**src/rtl/mii_rx_byte_assembler.sv**
```systemverilog
// MII receive nibble-to-byte assembler: strips preamble/SFD, builds bytes LS nibble first,
// and streams them as one-cycle beats with end-of-frame status and frame counters.
module mii_rx_byte_assembler #(
  parameter int unsigned p_MIN_FRAME_BYTES = 64,
  parameter int unsigned p_MAX_FRAME_BYTES = 1522
) (
  input  logic        i_clock,
  input  logic        i_reset,
  input  logic [3:0]  i_rx_d,
  input  logic        i_rx_dv,
  input  logic        i_rx_er,
  output logic [7:0]  o_m_axis_tdata,
  output logic        o_m_axis_tvalid,
  output logic        o_m_axis_tlast,
  output logic        o_m_axis_tuser,
  output logic [15:0] o_good_frames,
  output logic [15:0] o_bad_frames
);

  localparam int unsigned CNT_W = 16;
  localparam logic [CNT_W-1:0] MIN_BYTES = CNT_W'(p_MIN_FRAME_BYTES);
  localparam logic [CNT_W-1:0] MAX_BYTES = CNT_W'(p_MAX_FRAME_BYTES);
  localparam logic [CNT_W-1:0] CNT_SAT   = '1;

  localparam logic [1:0] S_IDLE     = 2'd0;
  localparam logic [1:0] S_PREAMBLE = 2'd1;
  localparam logic [1:0] S_DATA     = 2'd2;
  localparam logic [1:0] S_DROP     = 2'd3;

  logic [1:0]       state_q, state_d;
  logic [3:0]       rx_d_q;
  logic             rx_dv_q, rx_er_q, stage_vld_q;
  logic             sync_ok_q, sync_ok_d;
  logic             phase_q, phase_d;
  logic [3:0]       lo_q, lo_d;
  logic [7:0]       hold_q, hold_d;
  logic             hold_vld_q, hold_vld_d;
  logic [CNT_W-1:0] byte_cnt_q, byte_cnt_d;
  logic             err_q, err_d;
  logic             pend_q, pend_d, pend_bad_q, pend_bad_d;
  logic [7:0]       tdata_d;
  logic             tvalid_d, tlast_d, tuser_d;
  logic             good_inc;
  logic [1:0]       bad_inc;
  logic [CNT_W-1:0] good_d, bad_d;
  logic [CNT_W:0]   bad_sum;

  always_ff @(posedge i_clock or posedge i_reset) begin
    if (i_reset) state_q <= S_IDLE;
    else         state_q <= state_d;
  end

  // Next state, byte assembly and beat generation; the end-of-frame beat waits in
  // pend_q until the previous beat is at least two cycles old.
  always_comb begin
    state_d    = state_q;
    sync_ok_d  = sync_ok_q | (stage_vld_q & ~rx_dv_q);
    phase_d    = phase_q;
    lo_d       = lo_q;
    hold_d     = hold_q;
    hold_vld_d = hold_vld_q;
    byte_cnt_d = byte_cnt_q;
    err_d      = err_q;
    pend_d     = pend_q;
    pend_bad_d = pend_bad_q;
    tdata_d    = o_m_axis_tdata;
    tvalid_d   = 1'b0;
    tlast_d    = 1'b0;
    tuser_d    = 1'b0;
    good_inc   = 1'b0;
    bad_inc    = 2'd0;

    if (pend_q && !o_m_axis_tvalid) begin
      tvalid_d   = 1'b1;
      tlast_d    = 1'b1;
      tuser_d    = pend_bad_q;
      tdata_d    = hold_q;
      pend_d     = 1'b0;
      hold_vld_d = 1'b0;
      if (pend_bad_q) bad_inc = bad_inc + 2'd1;
      else            good_inc = 1'b1;
    end

    case (state_q)
      S_IDLE: begin
        if (rx_dv_q) begin
          if (!sync_ok_q) begin
            // joined mid-frame after reset: discard silently
            state_d = S_DROP;
          end else if (rx_d_q == 4'h5) begin
            state_d = S_PREAMBLE;
          end else begin
            state_d = S_DROP;
            bad_inc = bad_inc + 2'd1;
          end
        end
      end
      S_PREAMBLE: begin
        if (!rx_dv_q) begin
          state_d = S_IDLE;
        end else if (rx_er_q || (rx_d_q != 4'h5 && rx_d_q != 4'hD)) begin
          state_d = S_DROP;
          bad_inc = bad_inc + 2'd1;
        end else if (rx_d_q == 4'hD) begin
          state_d    = S_DATA;
          phase_d    = 1'b0;
          byte_cnt_d = '0;
          err_d      = 1'b0;
          hold_vld_d = 1'b0;
        end
      end
      S_DATA: begin
        if (!rx_dv_q) begin
          state_d = S_IDLE;
          if (byte_cnt_q == '0) begin
            bad_inc = bad_inc + 2'd1;
          end else begin
            pend_d     = 1'b1;
            pend_bad_d = err_q | phase_q | (byte_cnt_q < MIN_BYTES);
          end
        end else begin
          if (rx_er_q) err_d = 1'b1;
          if (!phase_q) begin
            lo_d    = rx_d_q;
            phase_d = 1'b1;
          end else begin
            phase_d    = 1'b0;
            hold_d     = {rx_d_q, lo_q};
            hold_vld_d = 1'b1;
            if (hold_vld_q) begin
              tvalid_d = 1'b1;
              tdata_d  = hold_q;
            end
            if (byte_cnt_q != CNT_SAT) byte_cnt_d = byte_cnt_q + 16'd1;
            if (byte_cnt_d == MAX_BYTES) begin
              state_d    = S_DROP;
              pend_d     = 1'b1;
              pend_bad_d = 1'b1;
            end
          end
        end
      end
      default: begin
        if (!rx_dv_q) state_d = S_IDLE;
      end
    endcase

    good_d  = (good_inc && o_good_frames != CNT_SAT) ? o_good_frames + 16'd1 : o_good_frames;
    bad_sum = 17'(o_bad_frames) + 17'(bad_inc);
    bad_d   = bad_sum[CNT_W] ? CNT_SAT : bad_sum[CNT_W-1:0];
  end

  always_ff @(posedge i_clock or posedge i_reset) begin
    if (i_reset) begin
      rx_d_q          <= '0;
      rx_dv_q         <= 1'b0;
      rx_er_q         <= 1'b0;
      stage_vld_q     <= 1'b0;
      sync_ok_q       <= 1'b0;
      phase_q         <= 1'b0;
      lo_q            <= '0;
      hold_q          <= '0;
      hold_vld_q      <= 1'b0;
      byte_cnt_q      <= '0;
      err_q           <= 1'b0;
      pend_q          <= 1'b0;
      pend_bad_q      <= 1'b0;
      o_m_axis_tdata  <= '0;
      o_m_axis_tvalid <= 1'b0;
      o_m_axis_tlast  <= 1'b0;
      o_m_axis_tuser  <= 1'b0;
      o_good_frames   <= '0;
      o_bad_frames    <= '0;
    end else begin
      rx_d_q          <= i_rx_d;
      rx_dv_q         <= i_rx_dv;
      rx_er_q         <= i_rx_er;
      stage_vld_q     <= 1'b1;
      sync_ok_q       <= sync_ok_d;
      phase_q         <= phase_d;
      lo_q            <= lo_d;
      hold_q          <= hold_d;
      hold_vld_q      <= hold_vld_d;
      byte_cnt_q      <= byte_cnt_d;
      err_q           <= err_d;
      pend_q          <= pend_d;
      pend_bad_q      <= pend_bad_d;
      o_m_axis_tdata  <= tdata_d;
      o_m_axis_tvalid <= tvalid_d;
      o_m_axis_tlast  <= tlast_d;
      o_m_axis_tuser  <= tuser_d;
      o_good_frames   <= good_d;
      o_bad_frames    <= bad_d;
    end
  end

endmodule

```
**config.mk**
```make
export PLATFORM = asap7
export DESIGN_NAME = mii_rx_byte_assembler
export DESIGN_NICKNAME = d
export VERILOG_FILES = /design/src/rtl/mii_rx_byte_assembler.sv
export SDC_FILE = /design/constraint.sdc
export NUM_CORES = 1
export LEC_CHECK = 0
export ABC_AREA = 1
export ABC_CLOCK_PERIOD_IN_PS = 360
export BUFFER_PORTS_ARGS = -buffer_cell BUFx4_ASAP7_75t_R
export CAP_MARGIN = 15
export CORE_MARGIN = 1
export CORE_UTILIZATION = 60
export CORNER = BC
export CTS_CLUSTER_DIAMETER = 8
export DETAILED_ROUTE_END_ITERATION = 16
export GPL_ROUTABILITY_DRIVEN = 0
export PLACE_DENSITY = 0.93
export SYNTH_ARGS = -nofsm -noshare
export SYNTH_HDL_FRONTEND = slang
export SYNTH_SLANG_ARGS = --single-unit
```
**constraint.sdc**
```tcl
# times in ps, capacitances in fF
create_clock -name i_clock -period 360 [get_ports i_clock]
set_input_delay 90 -clock i_clock [delete_from_list [all_inputs] [get_ports i_clock]]
set_output_delay 90 -clock i_clock [all_outputs]
set_load 2 [all_outputs]
```
==> results of run 1 <==
==> power by group through the flow <==
stage          registers, mW  clock network [mW]  logic (mW)
3_3_place_gp           0.470                   0       0.538
3_5_place_dp           0.473                   0       0.548
2_1_floorplan          0.466                   0       0.444
5_1_grt                0.469               0.237       0.575
4_1_cts                0.464               0.227       0.550
6_report               0.464               0.224       0.550
==> Yosys cell counts (all sizes together) <==
library cell,number
INV,111
DFFASRHQN,86
NOR2,68
NAND2,63
OAI21,29
AO21,28
AND2,26
AND3,18
AO32,17
AOI21,17
OA21,16
XOR2,15
NAND3,12
BUF,10
NOR3,8
AND4,5
OR2,5
AND5,3
OR3,3
OR4,2
AOI211,1
AOI221,1
AOI22,1
FA,1
OAI22,1
TIEHI,1
==> path summary, 6_finish.rpt <==
check                         startpoint                to  slack (ps)
hold reg to reg              stage_vld_q         sync_ok_q          34
setup reg to reg           byte_cnt_q[9]  o_bad_frames[11]          31
hold / removal               stage_vld_q         sync_ok_q          34
setup / recovery           byte_cnt_q[9]  o_bad_frames[11]          31
min in group asynchronous        i_reset         hold_q[3]          67
max in group asynchronous        i_reset         hold_q[1]         219
==> placed cells by master, fill, tap and decap left out, types with 2 or more instances in the layout <==
master / n
BUFx12: 2
NAND2x2: 12
INVx4: 3
DFFASRHQNx1: 86
AND3x1: 18
XOR2x2: 15
INVx5: 2
INVx1: 99
NOR2x1: 66
BUFx3: 2
NOR3x1: 7
OR4x1: 2
OR2x2: 5
NOR2x2: 2
AO32x1: 17
OR3x1: 3
AND2x2: 24
OA21x2: 16
AND4x1: 5
AOI21x1: 17
TIEHIx1: 87
AO21x1: 28
INVx3: 2
INVx2: 7
NAND3x1: 11
AND5x1: 3
OAI21x1: 29
BUFx4: 59
NAND2x1: 51
==> routing by layer <==
layer  part of all wire [%]  wire, um
M7                        0         0
M6                        0         0
M5                      2.6        33
M4                      8.9       112
M3                       54       672
M2                       35       438
==> through the flow <==
stage               setup WS [ps]  utilization (%)
global route                 20.1             70.9
CTS                          32.3             70.9
finish                       30.8             70.9
global placement             43.4             69.5
floorplan                    56.0                -
detailed placement           36.4             69.5
==> worst max-delay path, stage by stage (launching register included) <==
cell and delay [ps]:
DFFASRHQNx1 66, NAND2x2 20, NOR3x2 14, NAND2x2 14, INVx3 9, NAND2x2 10, AND2x2 18, NOR2x2 9
OAI21x1 23, FAx1 26, NAND2x1 22, NOR2x1 18, AND3x1 18, AND2x2 17, XOR2x2 21, NAND2x2 9
==> sequential cells by signal (all words and copies together), names as in the netlist, 2 cells and up <==
signal          count
o_bad_frames       16
o_good_frames      16
byte_cnt_q         16
hold_q              8
rx_d_q              4
state_q             2
lo_q                4
o_m_axis_tdata      8
==> kinds of logic after synthesis <==
family          Yosys count
fa+ha+maj                 1
compound gates          111
flops                    86
other cells               1
buf+inv                 121
simple gates            213
xor+xnor                 15
==> final cells by class <==
type,instances,area share (%)
Tie cell,87,4.36
Inverter,111,5.92
Sequential cell,86,37.4
Clock inverter,2,0.217
Timing Repair Buffer,53,6.22
Clock buffer,12,1.67
Multi-Input combinational cell,340,41.5
Tap cell,82,2.74
==> impl_metrics.tcl, run 1 <==
set metrics [dict create \
    busiest_layer "M2" \
    synth.distinct_cells 37 \
    clock_path_buffers 2 \
    overflow 0 \
    dieArea_um2 174 \
    dp.cells 759 \
    critPathMaxFanout 6 \
    synth-compound-area-share_pct 16.1 \
    vias_per_cell 6.49 \
    vias 5018 \
    synth-seq-cells 86 \
    arrival_ps 363 \
    drt-total-wl_mm 1.26 \
    grt_pass1_vias 4848 \
    report.final.setup_viol 0 \
    critical_path_class "flop to flop" \
    yosys.area.top_type "DFFASRHQNx1" \
    internal_power_mw 0.745 \
    drcViolationCount 0 \
    max_freq_ghz 3.04 \
    p_seq_share_pct 37.5 \
    cts_setup_buffers 0 \
    skew_ps 3.82 \
    use_m2_pct 20.7 \
    start_util_pct 60.9 \
    cts_root_buf "BUFx4" \
    startpoint_type "flop" \
    clkSlewWorstSetupHoldPaths_ps 18 \
    irDropWorstVdd_mv 8.84 \
    status "complete, no violations" \
    fin_setup_tns_ps 0 \
    gr-usage-m4_pct 2.37 \
    ant_nets 0 \
    synthesis.area_um2 75.0 \
    grt_pass1_wl_mm 2.18 \
    endpoint_kind "flop" \
    cts_hold_buf 0 \
    portBuffers 50 \
    grt_max_degree 32 \
    post_drt_wl_per_cell_um 1.62 \
    cap_violations 0 \
    regArea_um2 32.6 \
    synth-xor-area-share_pct 3.21 \
    final_cell_area_um2 87.2 \
    numClockSinks 86 \
    reg2reg_depth 15 \
    synth.area.top_cells "DFFASRHQNx1, NOR2x1, NAND2x1, INVx1, OAI21x1" \
    cts_resized 0 \
    synth_fa_ha_area_share_pct 0.272 \
    min_period_over_period_pct 91.4 \
    die_y_um 13.2 \
    ios 51 \
    multi_input_area_um2 36.2 \
    hold_slack_ps 33.7 \
    min_path_cells 1 \
    powerDensity_mw_per_mm2 14200 \
    yosysWarnings 1 \
    nNetsFinal 697 \
    die_w_um 13.2 \
    m3_usage_pct 20.0 \
    power_mw 1.24 \
    tightest_slew_ps 106 \
    netSwitchingPower_mw 0.494 \
    dr.pass1.iters 4 \
    synthSimpleGateAreaFrac_pct 28.7 \
    ys_seq_area_share_pct 43.5 \
    instances_no_fill 773 \
    clkLatencyLatePin_ps 48 \
    syn_avg_cell_area_um2 0.137 \
    min_period_ps 329 \
    timing.slew.headroom_pct 67.0 \
    synth_comb_area_leader "simple AND/OR/NAND/NOR gates" \
    syn-instance-count 548 \
    finalHoldViolCount 0 \
    drive_gt1_share_pct 22.7 \
    place_hpwl_um 994 \
    leakage_nw 43.5 \
    drtIter0Drc 96 \
    n_antenna_cell 0 \
    core_um2 123 \
    grt_usage_pct 9.40 \
    h-tree-depth 3 \
    rows 41 \
    cts_tree "built" \
    hp-class "flop to flop" \
    area_growth_pct 16.4 \
    power_frac_clock_pct 18.1 \
    placed_area_um2 85.6 \
    netlist.area_leader.share_pct 43.5 \
    critPathRequiredTime_ps 394 \
    pwr-share-comb_pct 44.4 \
    fill_cells 593 \
    cts_made_buffers 9 \
    rsz0062_at_grt "false" \
    sw_frac_of_total_pct 39.9 \
    slew_viol_final 0 \
]
No activity file was read; power rests on OpenSTA's default activity.
==> run 2, diff against run 1 <==
- PLACE_DENSITY: 0.93 -> 0.82
==> impl_metrics.tcl, run 2 (synthesis gave the netlist of run 1 again) <==
set metrics [dict create \
    dr.pass1.iters 3 \
    cts_setup_buffers 0 \
    hold_path_startpoint "stage_vld_q" \
    m4WireLength_um 98 \
    drive_gt1_share_pct 22.8 \
    cts_resized 0 \
    cap_violations 0 \
    die_w_um 13.2 \
    ant_nets 0 \
    leakage_nw 43.2 \
    grt_pass1_vias 4617 \
    n_antenna_cell 0 \
    worstSetupStartpoint "byte_cnt_q[9]" \
    post_drt_wl_per_cell_um 1.55 \
    critical_path_class "flop to flop" \
    min_path_cells 1 \
    nNetsFinal 696 \
    ios 51 \
    drcViolationCount 0 \
    dieArea_um2 174 \
    status "complete, no violations" \
    wl_m2_um 455 \
    fin_setup_tns_ps 0 \
    hp-class "flop to flop" \
    place_hpwl_um 941 \
    whs_endpoint "sync_ok_q" \
    cp_slowest_cell "DFFASRHQNx1" \
    start_util_pct 60.9 \
    tightest_slew_ps 105 \
    hold_slack_ps 35.1 \
    rsz0062_at_grt "false" \
    vias_per_cell 6.39 \
    wl_m3_um 609 \
    cts_made_buffers 9 \
    cts_tree "built" \
    area_growth_pct 16.2 \
    cp_common_cell "NAND2x2" \
    cp_cell_sequence "NAND2x2 -> NOR3x2 -> NAND2x2 -> INVx3 -> NAND2x2 -> AND2x2 -> NOR2x2 -> OAI21x1 -> FAx1 -> NAND2x1 -> NOR2x1 -> AND3x1 -> AND2x2 -> XOR2x2 -> NAND2x2" \
    fin_ws_ps 34.2 \
    reg2reg_to "o_bad_frames[11]" \
    timing.slew.headroom_pct 67.2 \
    r2r-start "byte_cnt_q[9]" \
    min_period_ps 326 \
    clock_path_buffers 2 \
    cpLargestDelayFamily "simple AND/OR/NAND/NOR gates" \
    reg.largest.list "byte_cnt_q x16, o_bad_frames x16, o_good_frames x16" \
    report.final.setup_viol 0 \
    numClockSinks 86 \
    dp_worst_setup_slack_ps 38.5 \
    drtIter0Drc 71 \
    crit_buf_inv 1 \
    r2r_slack_ps 34 \
    grt_pass1_wl_mm 2.04 \
    overflow 0 \
    clkLatencyLatePin_ps 49 \
    critPathMaxFanout 6 \
    skew_ps 3.59 \
    clkSlewWorstSetupHoldPaths_ps 20 \
    critPathRequiredTime_ps 394 \
    endpoint_kind "flop" \
    rows 41 \
    max_freq_ghz 3.07 \
    vias 4942 \
    h-tree-depth 3 \
    startpoint_type "flop" \
    portBuffers 50 \
    fill_cells 631 \
    mostFrequentLayoutCell "INVx1" \
    arrival_ps 360 \
    drt-total-wl_mm 1.20 \
    core_um2 123 \
    reg2reg_depth 15 \
    cts_root_buf "BUFx4" \
    min_period_over_period_pct 90.5 \
    die_y_um 13.2 \
    cts_hold_buf 0 \
    slew_viol_final 0 \
    grt_usage_pct 8.78 \
    grt_max_degree 57 \
    powerDensity_mw_per_mm2 14000 \
    irDropWorstVdd_mv 11.3 \
    slowest_delay_ps 66 \
    finalHoldViolCount 0 \
    layout_common_cells "INVx1, TIEHIx1, DFFASRHQNx1, NOR2x1, BUFx4" \
]
-- run 2: how the worst max path moves through the flow --
| stage | end | depth (start not counted) |
|---|---|---|
| after CTS | o_bad_frames[11] | 15 |
| final | o_bad_frames[11] | 15 |
| after detailed placement | o_bad_frames[11] | 15 |
| after floorplan | o_bad_frames[11] | 15 |
| after global placement | o_bad_frames[11] | 15 |
| after global routing | o_bad_frames[11] | 15 |
-- run 2: per-layer routing --
layer,up-vias,global-route usage [%],part of all wire (%)
M7,-,0,0
M6,0,0,0
M5,0,2.84,2.8
M4,36,2.26,8.2
M3,231,17.9,51
M2,2749,20.2,38
M1,1926,-,-
-- run 2: final cells by class --
cell class / count / area, um^2 / area share, %
Clock buffer: 11 / 1.17 / 1.34
Clock inverter: 5 / 0.408 / 0.469
Inverter: 111 / 5.16 / 5.93
Multi-Input combinational cell: 340 / 36.2 / 41.6
Sequential cell: 86 / 32.6 / 37.4
Tap cell: 82 / 2.39 / 2.75
Tie cell: 87 / 3.81 / 4.37
Timing Repair Buffer: 52 / 5.34 / 6.13
-- run 2: through the flow --
step / cells / power [mW] / util (%) / instance area (um^2)
2_1_floorplan: 634 / 0.910 / - / 78.7
5_1_grt: 774 / 1.26 / 70.7 / 87.1
4_1_cts: 774 / 1.22 / 70.7 / 87.1
3_5_place_dp: 758 / 1.02 / 69.4 / 85.5
6_report: 774 / 1.22 / 70.7 / 87.1
3_3_place_gp: 758 / 1.01 / 69.4 / 85.5
-- run 2: power breakdown --
part	total, mW	switching [mW]	internal [mW]	leakage [nW]
Combinational	0.545	0.299	0.246	32.8
Sequential	0.463	0.0694	0.394	9.27
Clock	0.210	0.127	0.0838	1.17
Total	1.22	0.495	0.723	43.2
==> run 3, diff against run 2 <==
- CORE_UTILIZATION: 60 -> 55
- PLACE_DENSITY: 0.82 -> 0.76
==> impl_metrics.tcl, run 3 (synthesis gave the netlist of run 1 again) <==
set metrics [dict create \
    dr.pass1.iters 4 \
    reg.largest.list "byte_cnt_q x16, o_bad_frames x16, o_good_frames x16" \
    powerDensity_mw_per_mm2 14200 \
    drtIter0Drc 101 \
    skew_ps 3.48 \
    cts_made_buffers 9 \
    grt_max_degree 55 \
    clkSlewWorstSetupHoldPaths_ps 20 \
    nNetsFinal 696 \
    critPathRequiredTime_ps 395 \
    cts_resized 0 \
    arrival_ps 363 \
    clkLatencyLatePin_ps 49 \
    layout_common_cells "INVx1, TIEHIx1, DFFASRHQNx1, NOR2x1, BUFx4" \
    ant_nets 0 \
    startpoint_type "flop" \
    place_hpwl_um 959 \
    dieArea_um2 187 \
    fin_setup_tns_ps 0 \
    hold_path_startpoint "stage_vld_q" \
    slew_viol_final 0 \
    numClockSinks 86 \
    grt_pass1_wl_mm 2.09 \
    cts_setup_buffers 0 \
    core_um2 132 \
    start_util_pct 56.9 \
    n_antenna_cell 0 \
    overflow 0 \
    min_path_cells 1 \
    report.final.setup_viol 0 \
    fill_cells 740 \
    clock_path_buffers 2 \
    tightest_slew_ps 114 \
    drt-total-wl_mm 1.24 \
    m4WireLength_um 111 \
    h-tree-depth 3 \
    vias 4952 \
    drive_gt1_share_pct 22.8 \
    hp-class "flop to flop" \
    status "complete, no violations" \
    dp_worst_setup_slack_ps 36.8 \
    min_period_over_period_pct 91.0 \
    cts_hold_buf 0 \
    dp.cells 760 \
    critical_path_class "flop to flop" \
    wl_m2_um 465 \
    fin_ws_ps 32.6 \
    whs_endpoint "sync_ok_q" \
    rows 42 \
    reg2reg_depth 15 \
    drcViolationCount 0 \
    portBuffers 50 \
    area_growth_pct 16.5 \
    instances_no_fill 776 \
    mostFrequentLayoutCell "INVx1" \
    timing.slew.headroom_pct 64.5 \
    regArea_um2 32.6 \
    min_period_ps 327 \
    irDropWorstVdd_mv 4.03 \
    multi_input_area_um2 36.2 \
    max_freq_ghz 3.05 \
    die_w_um 13.7 \
    finalHoldViolCount 0 \
    post_drt_wl_per_cell_um 1.60 \
    wl_m3_um 622 \
    reg2reg_to "o_bad_frames[11]" \
    rsz0062_at_grt "false" \
    grt_pass1_vias 4656 \
    r2r_slack_ps 33 \
    endpoint_kind "flop" \
    routed.top_layer "M5" \
    cts_root_buf "BUFx4" \
    r2r-start "byte_cnt_q[8]" \
    ios 51 \
    cts_tree "built" \
    critPathMaxFanout 5 \
    grt_usage_pct 8.73 \
    cap_violations 0 \
    die_y_um 13.7 \
    vias_per_cell 6.38 \
    leakage_nw 43.4 \
]
==> run 3: worst max-delay path by stage <==
stage,from,slack [ps],to,cells after the start
after floorplan,byte_cnt_q[12],56,o_bad_frames[11],15
after global placement,byte_cnt_q[9],42,o_bad_frames[11],15
after detailed placement,byte_cnt_q[8],37,o_bad_frames[11],15
after CTS,byte_cnt_q[8],33,o_bad_frames[11],15
after global routing,byte_cnt_q[8],22,o_bad_frames[11],15
final,byte_cnt_q[8],33,o_bad_frames[11],15
==> run 3: cell type report <==
class / count / share of cell area, %
Tie cell: 87 / 4.36
Clock inverter: 4 / 0.401
Timing Repair Buffer: 52 / 6.11
Sequential cell: 86 / 37.3
Inverter: 111 / 5.91
Multi-Input combinational cell: 340 / 41.5
Clock buffer: 12 / 1.60
Tap cell: 84 / 2.81
==> run 3: worst max-delay path: stages, from the launching register on <==
cell,delay [ps]
DFFASRHQNx1,64
NAND2x2,21
NOR3x2,13
NAND2x2,13
INVx3,9
NAND2x2,10
AND2x2,18
NOR2x2,10
OAI21x1,22
FAx1,25
NAND2x1,21
NOR2x1,17
AND3x1,18
AND2x2,18
XOR2x2,21
NAND2x2,9
==> run 3: power breakdown <==
part           switching (mW)  internal, mW  leakage (nW)  total, mW
logic                   0.300         0.246          32.8      0.546
clock network           0.129         0.102          1.37      0.231
registers              0.0700         0.394          9.27      0.464
total                   0.499         0.741          43.4       1.24
==> run 3: routing by layer <==
layer  vias up  GRT usage [%]
M5           0           3.18
M6           0              0
M3         230           17.9
M2        2755           19.2
M7           -              0
M4          41           2.55
M1        1926              -
==> run 3: through the flow <==
| stage | instance area (um^2) | hold slack [ps] | power, mW | util [%] |
|---|---|---|---|---|
| after global placement | 85.6 | 34.8 | 1.01 | 65.0 |
| after global routing | 87.3 | 35.3 | 1.29 | 66.3 |
| after CTS | 87.3 | 33.9 | 1.25 | 66.3 |
| final | 87.3 | 34.0 | 1.24 | 66.3 |
| after detailed placement | 85.6 | 35.5 | 1.02 | 65.0 |
| after floorplan | 78.7 | 34.3 | 0.910 | - |
